--- src/rtl/game_pkg.sv ---
// Shared types and defaults for the game event generator.
// Holds the FSM state enum, move-count width and default parameters.
package game_pkg;

  localparam int CNT_W         = 4;
  localparam int MAX_MOVES_DEF = 9;
  localparam int TIMEOUT_DEF   = 50_000_000;

  typedef enum logic [2:0] {
    S_IDLE,
    S_TURN_P1,
    S_TURN_P2,
    S_END,
    S_CONFIRMED
  } state_t;

endpackage

--- src/rtl/btn_sync_edge.sv ---
// 2-flop synchronizer plus rising-edge detector for one raw button.
// Ports: clk, rst (async active-low), btn (raw), press (1-cycle event).
module btn_sync_edge (
  input  logic clk,
  input  logic rst,
  input  logic btn,
  output logic press
);

  logic       s1;
  logic       s2;
  logic       prev;
  logic       armed;
  logic [1:0] vld;

  // A button held through reset must be seen low once (after the
  // synchronizer has filled) before any rising edge is accepted.
  always_ff @(posedge clk or negedge rst) begin
    if (!rst) begin
      s1    <= 1'b0;
      s2    <= 1'b0;
      prev  <= 1'b0;
      armed <= 1'b0;
      vld   <= 2'b00;
    end else begin
      s1    <= btn;
      s2    <= s1;
      prev  <= s2;
      vld   <= {vld[0], 1'b1};
      armed <= armed | (vld[1] & ~s2);
    end
  end

  assign press = armed & s2 & ~prev;

endmodule

--- src/rtl/game_event_gen.sv ---
// Two-player turn/move tracker with turn timeout and end-of-game confirm.
// Ports: clk, rst (async active-low), start, p1_btn, p2_btn in;
//        finalizar, dos_p, turno, move_cnt, timeout_flag out (registered).
module game_event_gen
  import game_pkg::*;
#(
  parameter int MAX_MOVES   = MAX_MOVES_DEF,
  parameter int TIMEOUT_CYC = TIMEOUT_DEF
) (
  input  logic             clk,
  input  logic             rst,
  input  logic             start,
  input  logic             p1_btn,
  input  logic             p2_btn,
  output logic             finalizar,
  output logic             dos_p,
  output logic             turno,
  output logic [CNT_W-1:0] move_cnt,
  output logic             timeout_flag
);

  localparam int TW = $clog2(TIMEOUT_CYC);
  localparam logic [TW-1:0]    T_LAST = TW'(TIMEOUT_CYC - 1);
  localparam logic [CNT_W-1:0] M_LAST = CNT_W'(MAX_MOVES);

  state_t           state;
  logic [TW-1:0]    timer;
  logic             c1;
  logic             c2;
  logic             p1_press;
  logic             p2_press;
  logic             mv;
  logic [CNT_W-1:0] nxt_cnt;

  btn_sync_edge u_p1 (
    .clk   (clk),
    .rst   (rst),
    .btn   (p1_btn),
    .press (p1_press)
  );

  btn_sync_edge u_p2 (
    .clk   (clk),
    .rst   (rst),
    .btn   (p2_btn),
    .press (p2_press)
  );

  // Only the player on turn can make a move.
  assign mv = ((state == S_TURN_P1) & p1_press) |
              ((state == S_TURN_P2) & p2_press);
  assign nxt_cnt = move_cnt + CNT_W'(1);

  always_ff @(posedge clk or negedge rst) begin
    if (!rst) begin
      state        <= S_IDLE;
      timer        <= '0;
      c1           <= 1'b0;
      c2           <= 1'b0;
      finalizar    <= 1'b0;
      dos_p        <= 1'b0;
      turno        <= 1'b0;
      move_cnt     <= '0;
      timeout_flag <= 1'b0;
    end else begin
      dos_p <= 1'b0;
      unique case (state)
        S_IDLE, S_CONFIRMED: begin
          if (start) begin
            state        <= S_TURN_P1;
            timer        <= '0;
            c1           <= 1'b0;
            c2           <= 1'b0;
            finalizar    <= 1'b0;
            turno        <= 1'b0;
            move_cnt     <= '0;
            timeout_flag <= 1'b0;
          end
        end
        S_TURN_P1, S_TURN_P2: begin
          // A valid press wins over an expiring timer.
          if (mv) begin
            move_cnt <= nxt_cnt;
            timer    <= '0;
            if (nxt_cnt == M_LAST) begin
              state     <= S_END;
              finalizar <= 1'b1;
              turno     <= 1'b0;
            end else if (state == S_TURN_P1) begin
              state <= S_TURN_P2;
              turno <= 1'b1;
            end else begin
              state <= S_TURN_P1;
              turno <= 1'b0;
            end
          end else if (timer == T_LAST) begin
            state        <= S_END;
            finalizar    <= 1'b1;
            turno        <= 1'b0;
            timeout_flag <= 1'b1;
          end else begin
            timer <= timer + TW'(1);
          end
        end
        S_END: begin
          c1 <= c1 | p1_press;
          c2 <= c2 | p2_press;
          if ((c1 | p1_press) & (c2 | p2_press)) begin
            state <= S_CONFIRMED;
            dos_p <= 1'b1;
          end
        end
        default: state <= S_IDLE;
      endcase
    end
  end

endmodule
--- config.mk ---
export PLATFORM = asap7
export DESIGN_NAME = game_event_gen
export DESIGN_NICKNAME = d
export VERILOG_FILES = /design/src/rtl/game_pkg.sv /design/src/rtl/btn_sync_edge.sv /design/src/rtl/game_event_gen.sv
export SDC_FILE = /design/constraint.sdc
export NUM_CORES = 1
export LEC_CHECK = 0
export ABC_AREA = 1
export BUFFER_PORTS_ARGS = -buffer_cell BUFx2_ASAP7_75t_R
export CAP_MARGIN = 15
export CORE_ASPECT_RATIO = 0.9
export CORE_MARGIN = 2.5
export CORE_UTILIZATION = 55
export CORNER = BC
export DETAILED_ROUTE_END_ITERATION = 10
export GPL_ROUTABILITY_DRIVEN = 0
export PLACE_DENSITY_LB_ADDON = 0.08
export SYNTH_ARGS = -nofsm -noshare
export SYNTH_HDL_FRONTEND = slang
export SYNTH_SLANG_ARGS = --single-unit
--- constraint.sdc ---
# times in ps, capacitances in fF
create_clock -name clk -period 390 [get_ports clk]
set_clock_uncertainty 5 [all_clocks]
set_input_delay 78 -clock clk [delete_from_list [all_inputs] [get_ports clk]]
set_output_delay 78 -clock clk [all_outputs]
set_load 2 [all_outputs]
--- asap7_excerpts/config.mk ---
# From asap7/config.mk (excerpt)
# The design's config.mk overrides what is set with ?=.
export DONT_USE_CELLS          = *x1p*_ASAP7* *xp*_ASAP7*
export DONT_USE_CELLS          += SDF* ICG*
export IO_PLACER_H             ?= M4
export IO_PLACER_V             ?= M5
export PLACE_DENSITY ?= 0.60
export MIN_ROUTING_LAYER       ?= M2
export MIN_CLK_ROUTING_LAYER   ?= M4
export MAX_ROUTING_LAYER       ?= M7
--- asap7_excerpts/tech.lef ---
# From asap7/lef/asap7_tech_1x_201209.lef (excerpt)
LAYER M2
  TYPE ROUTING ;
  DIRECTION HORIZONTAL ;
  WIDTH 0.018 ;
  PITCH 0.045 0.036 ;
END M2
LAYER M3
  TYPE ROUTING ;
  DIRECTION VERTICAL ;
  PITCH 0.036 ;
  WIDTH 0.018 ;
END M3
LAYER M4
  TYPE ROUTING ;
  DIRECTION HORIZONTAL ;
  PITCH 0.048 ;
  WIDTH 0.024 ;
END M4
LAYER M5
  TYPE ROUTING ;
  DIRECTION VERTICAL ;
  PITCH 0.048 ;
  WIDTH 0.024 ;
END M5
LAYER M6
  TYPE ROUTING ;
  DIRECTION HORIZONTAL ;
  PITCH 0.064 ;
  WIDTH 0.032 ;
END M6
LAYER M7
  TYPE ROUTING ;
  DIRECTION VERTICAL ;
  PITCH 0.064 ;
  WIDTH 0.032 ;
  TYPE ROUTING ;
  DIRECTION VERTICAL ;
END M7
# From asap7/lef/asap7sc7p5t_28_R_1x_220121a.lef (excerpt)
SITE asap7sc7p5t
  CLASS CORE ;
  SIZE 0.054 BY 0.270 ;
END asap7sc7p5t
--- asap7_excerpts/setRC.tcl ---
# From asap7/setRC.tcl (excerpt)
# Resistance in kohm and capacitance in fF, per um of wire. Final timing uses extracted values instead.
set_layer_rc -layer M2 -resistance 4.62311E-02 -capacitance 1.84542E-01
set_layer_rc -layer M3 -resistance 3.63251E-02 -capacitance 1.53955E-01
set_layer_rc -layer M4 -resistance 2.03083E-02 -capacitance 1.89434E-01
set_layer_rc -layer M5 -resistance 1.93005E-02 -capacitance 1.71593E-01
set_layer_rc -layer M6 -resistance 1.18619E-02 -capacitance 1.76146E-01
set_layer_rc -layer M7 -resistance 1.25311E-02 -capacitance 1.47030E-01
set_wire_rc -signal -resistance 3.23151E-02 -capacitance 1.73323E-01
set_wire_rc -clock -resistance 5.13971E-02 -capacitance 1.44549E-01
--- asap7_excerpts/cells.lib ---
/* Parts of the Liberty data used for synthesis and timing (excerpt, values as in the source).
   Cells: for some kinds of gate, the type with the most instances after synthesis. It also covers
   part of the worst setup path after layout. Delay tables are given for some arcs of that path.
   Further tables are examples, with their first few index points only. All files have the units and
   conditions of the first. Other cells, attributes and tables are omitted. */
/* asap7/lib/NLDM/asap7sc7p5t_AO_RVT_FF_nldm_211120.lib.gz */
library (asap7sc7p5t_AO_RVT_FF_nldm_211120) {
  delay_model : table_lookup;
  capacitive_load_unit (1,ff);
  leakage_power_unit : "1pW";
  time_unit : "1ps";
  voltage_unit : "1V";
  nom_temperature : 0;
  nom_voltage : 0.77;
  operating_conditions (PVT_0P77V_0C) {
    process : 1;
    temperature : 0;
    voltage : 0.77;
  }
  lu_table_template (delay_template_7x7_x1) {
    variable_1 : input_net_transition;
    variable_2 : total_output_net_capacitance;
  }
  cell (AOI21x1_ASAP7_75t_R) {
    area : 0.11664;
    pin (Y) {
      direction : output;
      function : "(!A1 * !B) + (!A2 * !B)";
      max_capacitance : 23.04;
      timing () {
        related_pin : "A2";
        timing_sense : negative_unate;
        timing_type : combinational;
        cell_rise (delay_template_7x7_x1) {
          index_1 ("5, 10, 20, 40, 80, 160, 320");
          index_2 ("0.36, 0.72, 1.44, 2.88, 5.76, 11.52, 23.04");
          values ( \
            "6.61904, 7.57595, 9.43794, 13.1391, 20.4504, 35.0378, 64.2007", \
            "7.76555, 8.77546, 10.6628, 14.3608, 21.6687, 36.3202, 65.4578", \
            "9.39493, 10.5845, 12.7651, 16.7629, 24.143, 38.7732, 67.8957", \
            "11.7534, 13.1869, 15.8286, 20.4805, 28.7235, 43.594, 72.5818", \
            "15.2158, 17.0023, 20.3459, 26.1667, 36.0269, 52.7429, 82.5106", \
            "20.6427, 22.9044, 27.1395, 34.3163, 46.5634, 66.3428, 100.886", \
            "29.273, 32.1719, 37.6842, 47.0505, 62.379, 87.3435, 128.041" \
          );
        }
      }
    }
    pin (A1) {
      direction : input;
      capacitance : 1.23979;
    }
    pin (A2) {
      direction : input;
      capacitance : 1.08977;
    }
    pin (B) {
      direction : input;
      capacitance : 1.24162;
    }
  }
}
/* asap7/lib/NLDM/asap7sc7p5t_INVBUF_RVT_FF_nldm_220122.lib.gz */
library (asap7sc7p5t_INVBUF_RVT_FF_nldm_211120) {
  cell (INVx1_ASAP7_75t_R) {
    area : 0.04374;
    leakage_power () {
      value : 32.6162;
    }
    pin (Y) {
      direction : output;
      function : "!A";
      max_capacitance : 46.08;
    }
    pin (A) {
      direction : input;
      capacitance : 0.683716;
    }
  }
}
/* asap7/lib/NLDM/asap7sc7p5t_SIMPLE_RVT_FF_nldm_211120.lib.gz */
library (asap7sc7p5t_SIMPLE_RVT_FF_nldm_250407) {
  lu_table_template (delay_template_7x7) {
    variable_1 : input_net_transition;
    variable_2 : total_output_net_capacitance;
  }
  power_lut_template (power_template_7x7) {
    variable_1 : input_transition_time;
    variable_2 : total_output_net_capacitance;
  }
  cell (NAND2x1_ASAP7_75t_R) {
    area : 0.08748;
    cell_leakage_power : 73.0228;
    leakage_power () {
      value : 73.0228;
    }
    pin (Y) {
      direction : output;
      function : "(!A) + (!B)";
      max_capacitance : 46.08;
    }
    pin (A) {
      direction : input;
      capacitance : 1.07898;
    }
    pin (B) {
      direction : input;
      capacitance : 1.08055;
    }
  }
  cell (NOR2x1_ASAP7_75t_R) {
    area : 0.08748;
    cell_leakage_power : 45.8729;
    leakage_power () {
      value : 45.8729;
    }
    pin (Y) {
      direction : output;
      function : "(!A * !B)";
      max_capacitance : 46.08;
      timing () {
        related_pin : "B";
        timing_sense : negative_unate;
        timing_type : combinational;
        cell_rise (delay_template_7x7) {
          index_1 ("5, 10, 20, 40, 80, 160, 320");
          index_2 ("0.72, 1.44, 2.88, 5.76, 11.52, 23.04, 46.08");
          values ( \
            "5.97304, 7.93538, 11.7201, 19.1487, 33.8854, 63.3077, 122.093", \
            "7.35075, 9.4301, 13.2457, 20.7021, 35.4657, 64.9064, 123.721", \
            "9.11875, 11.9025, 16.3684, 23.8618, 38.6546, 68.128, 126.977", \
            "11.4874, 15.1058, 20.9371, 30.0901, 45.1159, 74.5354, 133.43", \
            "14.5919, 19.3293, 27.0275, 39.0425, 57.5385, 87.6138, 146.398", \
            "18.7822, 24.9336, 34.8863, 50.7146, 75.1764, 112.421, 172.605", \
            "24.3169, 32.3296, 45.2711, 65.9873, 98.0907, 147.468, 222.148" \
          );
        }
      }
      internal_power () {
        related_pin : "B";
        rise_power (power_template_7x7) {
          index_1 ("5, 10");
          index_2 ("0.72, 1.44, 2.88");
          values ( \
            "0.582777, 0.596245, 0.607077", \
            "0.567803, 0.578972, 0.593691" \
          );
        }
      }
    }
    pin (A) {
      direction : input;
      capacitance : 1.08944;
    }
    pin (B) {
      direction : input;
      capacitance : 1.10419;
    }
  }
}
/* asap7/lib/NLDM/asap7sc7p5t_SEQ_RVT_FF_nldm_220123.lib */
library (asap7sc7p5t_SEQ_RVT_FF_nldm_220123) {
  power_lut_template (passive_power_template_7x1) {
    variable_1 : input_transition_time;
  }
  cell (DFFASRHQNx1_ASAP7_75t_R) {
    area : 0.37908;
    leakage_power () {
      value : 190.671;
    }
    pin (QN) {
      direction : output;
      function : "IQN";
      max_capacitance : 46.08;
    }
    pin (CLK) {
      direction : input;
      capacitance : 0.503152;
      internal_power () {
        when : "(!D * !RESETN * !SETN * !QN)";
        rise_power (passive_power_template_7x1) {
          index_1 ("5, 10");
          values ( \
            "0.3345, 0.32966" \
          );
        }
      }
    }
    pin (D) {
      direction : input;
      capacitance : 0.623429;
    }
    pin (RESETN) {
      direction : input;
      capacitance : 0.802909;
    }
    pin (SETN) {
      direction : input;
      capacitance : 1.16446;
    }
    ff (IQN,IQNN) {
      clear : "!SETN";
      clocked_on : "CLK";
      next_state : "!D";
      preset : "!RESETN";
    }
  }
}
* Use of the excerpt's cells after synthesis
Cells by type:
- NOR2x1 | count 51, area 4.461 um2
- DFFASRHQNx1 | count 49, area 18.575 um2
- NAND2x1 | count 49, area 4.287 um2
- INVx1 | count 39, area 1.706 um2
- AOI21x1 | count 11, area 1.283 um2
- other types (22) | count 134, area 15.382 um2
- all cells | count 333, area 45.694 um2

* Slew, load and delay along the final worst setup path
Extracted parasitics: loads include the wires, and delays are computed at the effective capacitance, not at the whole load.
Launch: path kind register to register, clock arrival at the launching flip-flop 43.3 ps
Arcs:
- DFFASRHQNx1 | timing arc CLK -> QN, transitions rise -> fall, wire delay to the input 0.0 ps, input transition 38.6 ps, load 3.51 fF, arc delay 57.0 ps, arrival at the output 100.2 ps
- INVx2 | timing arc A -> Y, transitions fall -> rise, wire delay to the input 0.3 ps, input transition 30.8 ps, load 4.10 fF, arc delay 15.4 ps, arrival at the output 115.9 ps
- NAND3x1 | timing arc A -> Y, transitions rise -> fall, wire delay to the input 0.2 ps, input transition 20.1 ps, load 3.27 fF, arc delay 14.5 ps, arrival at the output 130.7 ps
- NOR2x1 | timing arc B -> Y, transitions fall -> rise, wire delay to the input 0.2 ps, input transition 22.6 ps, load 4.56 fF, arc delay 21.3 ps, arrival at the output 152.2 ps
- NOR2x2 | timing arc A -> Y, transitions rise -> fall, wire delay to the input 0.3 ps, input transition 32.6 ps, load 5.23 fF, arc delay 19.0 ps, arrival at the output 171.5 ps
- NAND2x2 | timing arc B -> Y, transitions fall -> rise, wire delay to the input 0.4 ps, input transition 22.8 ps, load 21.40 fF, arc delay 36.5 ps, arrival at the output 208.4 ps
- NAND2x2 | timing arc B -> Y, transitions rise -> fall, wire delay to the input 2.2 ps, input transition 76.4 ps, load 3.12 fF, arc delay 15.1 ps, arrival at the output 225.8 ps
- BUFx3 | timing arc A -> Y, transitions fall -> fall, wire delay to the input 0.2 ps, input transition 22.3 ps, load 28.40 fF, arc delay 34.6 ps, arrival at the output 260.6 ps
- AO21x1 | timing arc A1 -> Y, transitions fall -> fall, wire delay to the input 11.2 ps, input transition 64.8 ps, load 1.13 fF, arc delay 27.9 ps, arrival at the output 299.7 ps
- AOI21x1 | timing arc A2 -> Y, transitions fall -> rise, wire delay to the input 0.0 ps, input transition 10.4 ps, load 0.80 fF, arc delay 9.0 ps, arrival at the output 308.8 ps
End of the path: data arrival time 308.9 ps, required time 417.2 ps, setup slack 108.3 ps

==> flow_metrics.py <==
metrics = {
    "outcome": {
        "status": "finished clean",
    },
    "min_path": {
        "holdPathStages": 1,
        "hold_path_class": "input pin to register",
    },
    "global_routing": {
        "grt_pass1_wl_um": 1290,
        "overflow": 0,
        "grt_pass1_vias": 2746,
        "grt_max_degree": 50,
        "grt_usage": 0.0488,
    },
    "detailed_routing": {
        "firstDrtPassIters": 2,
        "drtIter0Drc": 62,
        "viasPerCell": 6.23,
        "wirelength_um": 763,
        "drc": 0,
        "ant_nets": 0,
        "drt-wirelength-per-cell_um": 1.68,
        "num_vias": 2833,
    },
    "cts": {
        "numCtsBuffers": 5,
        "post-cts-setup-buffer-count": 0,
        "insertion_delay_ps": 46,
        "cts_max_level": 2,
        "cts_tree": "built",
        "cts-root-buf": "BUFx2",
        "ctsHoldBuffers": 0,
        "cts_sinks": 49,
        "cts_resized": 0,
        "path_clk_slew_ps": 39,
        "cts_max_path_buffers": 2,
    },
    "power_and_ir_drop": {
        "pwr-share-comb": 0.593,
        "p_sw_uw": 412,
        "p_sw_frac": 0.562,
        "power_density_nw_per_um2": 14400,
        "p_total_uw": 733,
        "internal-power_uw": 321,
        "ir_drop_v": 0.00582,
        "clkPwrFrac": 0.136,
        "p_seq_frac": 0.272,
        "leakage_nw": 22.5,
    },
    "timing": {
        "setup_slack_ps": 108,
        "worst_slew_pin_slew_ps": 160,
        "finalSetupViolations": 0,
        "slew_violations": 0,
        "rsz0062_at_grt": "no",
        "relSlewSlack": 0.499,
        "setup_tns_ps": 0,
        "fmax_mhz": 3550,
        "period_needed_ps": 282,
        "final-hold-violation-count": 0,
        "fin_crit_sh": 0.722,
    },
    "critical_path": {
        "path_class": "register to register",
        "critPathRequiredTime_ps": 417,
        "reg2regPathDepth": 9,
        "crit_slowest_cell": "DFFASRHQNx1",
        "cp-end-kind": "register",
        "startpoint_type": "register",
        "critical_path.max_stage_delay_ps": 57,
        "critPathMaxFanout": 21,
        "crit_chain": "INVx2 > NAND3x1 > NOR2x1 > NOR2x2 > NAND2x2 > NAND2x2 > BUFx3 > AO21x1 > AOI21x1",
        "arrival_ps": 309,
        "cpMostUsedCell": "NAND2x2",
    },
    "final_layout": {
        "layout_commonest_cell": "NOR2x1",
        "drive_gt1_frac": 0.170,
        "nets": 397,
        "final_area_sq_um": 50.9,
        "nFillCells": 445,
        "final_core_util": 0.636,
        "antenna_cells": 0,
        "area_delta_synth_final_pct": 11.3,
        "layout_common_cells": "NOR2x1, TIEHIx1, NAND2x1, DFFASRHQNx1, INVx1",
    },
    "placed_design": {
        "placed_area_sq_um": 49.7,
        "io_buffers": 12,
        "hpwl_um": 580,
        "dp_slack_ps": 119,
    },
    "logic_synthesis": {
        "syn_inst": 333,
        "seq_area_frac_synth": 0.407,
        "ys.flop_type": "DFFASRHQNx1",
        "async_reset_ff_frac": 1.00,
        "syn_area_sq_um": 45.7,
        "yosys_register_bits": 49,
        "synth.distinct_cells": 27,
        "ys_warn_count": 1,
        "syn_avg_cell_area_sq_um": 0.137,
    },
    "flow_run": {
        "maxCapViolations": 0,
    },
    "floorplan": {
        "die_height_um": 13.6,
        "core_area_sq_um": 80.0,
        "row_count": 31,
        "start_util": 0.571,
        "die_w_um": 14.6,
        "ios": 13,
        "die_area_sq_um": 199,
    },
}
==> worst max-delay path: cells and delay by family, from the launching register on <==
kind	cells	cell delay [ps]
AOI/OAI and AO/OA	2	37
and+or+nand+nor	5	106
buffers and inverters	2	50
DFF	1	57
==> area by class of cell <==
class | instances | area (sq um) | share of cell area
inverter | 45 | 2.06 | 0.0404
multi-input combinational | 227 | 24.1 | 0.473
tie | 50 | 2.19 | 0.0430
clock buffer | 5 | 0.365 | 0.00717
clock inverter | 3 | 0.744 | 0.0146
timing repair buffer | 14 | 1.05 | 0.0206
tap | 62 | 1.81 | 0.0356
sequential | 49 | 18.6 | 0.365
==> logic make-up (layout without fill, tap and decap cells) <==
family,after synthesis,count (layout),share of synthesized area
AND/OR/NAND/NOR,151,151,0.323
AO/OA/AOI/OAI,65,65,0.165
buffers and inverters,56,67,0.0657
flip-flops,49,49,0.407
XOR/XNOR,11,11,0.0386
other,1,50,0.000957
==> routing by layer <==
metal	vias up	wire length, um	GRT usage
M6	0	0	0
M4	17	40	0.0105
M5	2	17	0.0119
M3	100	372	0.0965
M7	-	0	0
M2	1592	333	0.117
M1	1122	-	-
==> Yosys cell counts (6+ instances only) <==
master        n  area (sq um)
AO21x1        7         0.612
AND3x1       12          1.05
XOR2x2        6         0.962
OAI22x1       9          1.31
NAND3x1      10          1.60
INVx1        39          1.71
OA21x2        9         0.919
AOI21x1      11          1.28
INVx2         6         0.350
OAI21x1      27          3.15
AND2x2        7         0.612
NOR2x1       51          4.46
DFFASRHQNx1  49          18.6
NAND2x1      49          4.29
==> metrics by stage <==
stage | hold WS (ps) | instances
after floorplan | 25.8 | 382
after global placement | 26.1 | 447
after detailed placement | 26.9 | 447
after CTS | 22.3 | 455
after global routing | 18.4 | 455
final | 22.1 | 455
==> state kept, by name, summed over array words and instances, names as in the netlist <==
name and flops:
u_p1.s2 1, timeout_flag 1, u_p2.s1 1, dos_p 1, move_cnt 4, u_p2.vld 1, c1 1, u_p1.prev 1
turno 1, c2 1, finalizar 1, u_p2.prev 1, timer 26, u_p2.armed 1, u_p1.s1 1, u_p1.armed 1
u_p1.vld 1, u_p2.s2 1, state 3
==> power groups by stage <==
stage / logic (mW) / clock network [mW] / registers, mW
floorplan: 0.402 / 0 / 0.201
global placement: 0.431 / 0 / 0.203
detailed placement: 0.437 / 0 / 0.203
CTS: 0.437 / 0.100 / 0.199
global route: 0.456 / 0.106 / 0.202
finish: 0.434 / 0.0994 / 0.199
==> worst paths after layout <==
path	startpoint	to	slack [ps]
hold reg to reg	u_p2.vld[0]	u_p1.vld[1]	27
hold / removal	p2_btn	u_p2.s1	22
min in group asynchronous	rst	move_cnt[0]	53
max in group asynchronous	rst	timer[10]	291
setup / recovery	state[0]	timer[23]	108
setup reg to reg	state[0]	timer[23]	108
Power figures use the tool's default switching activity.
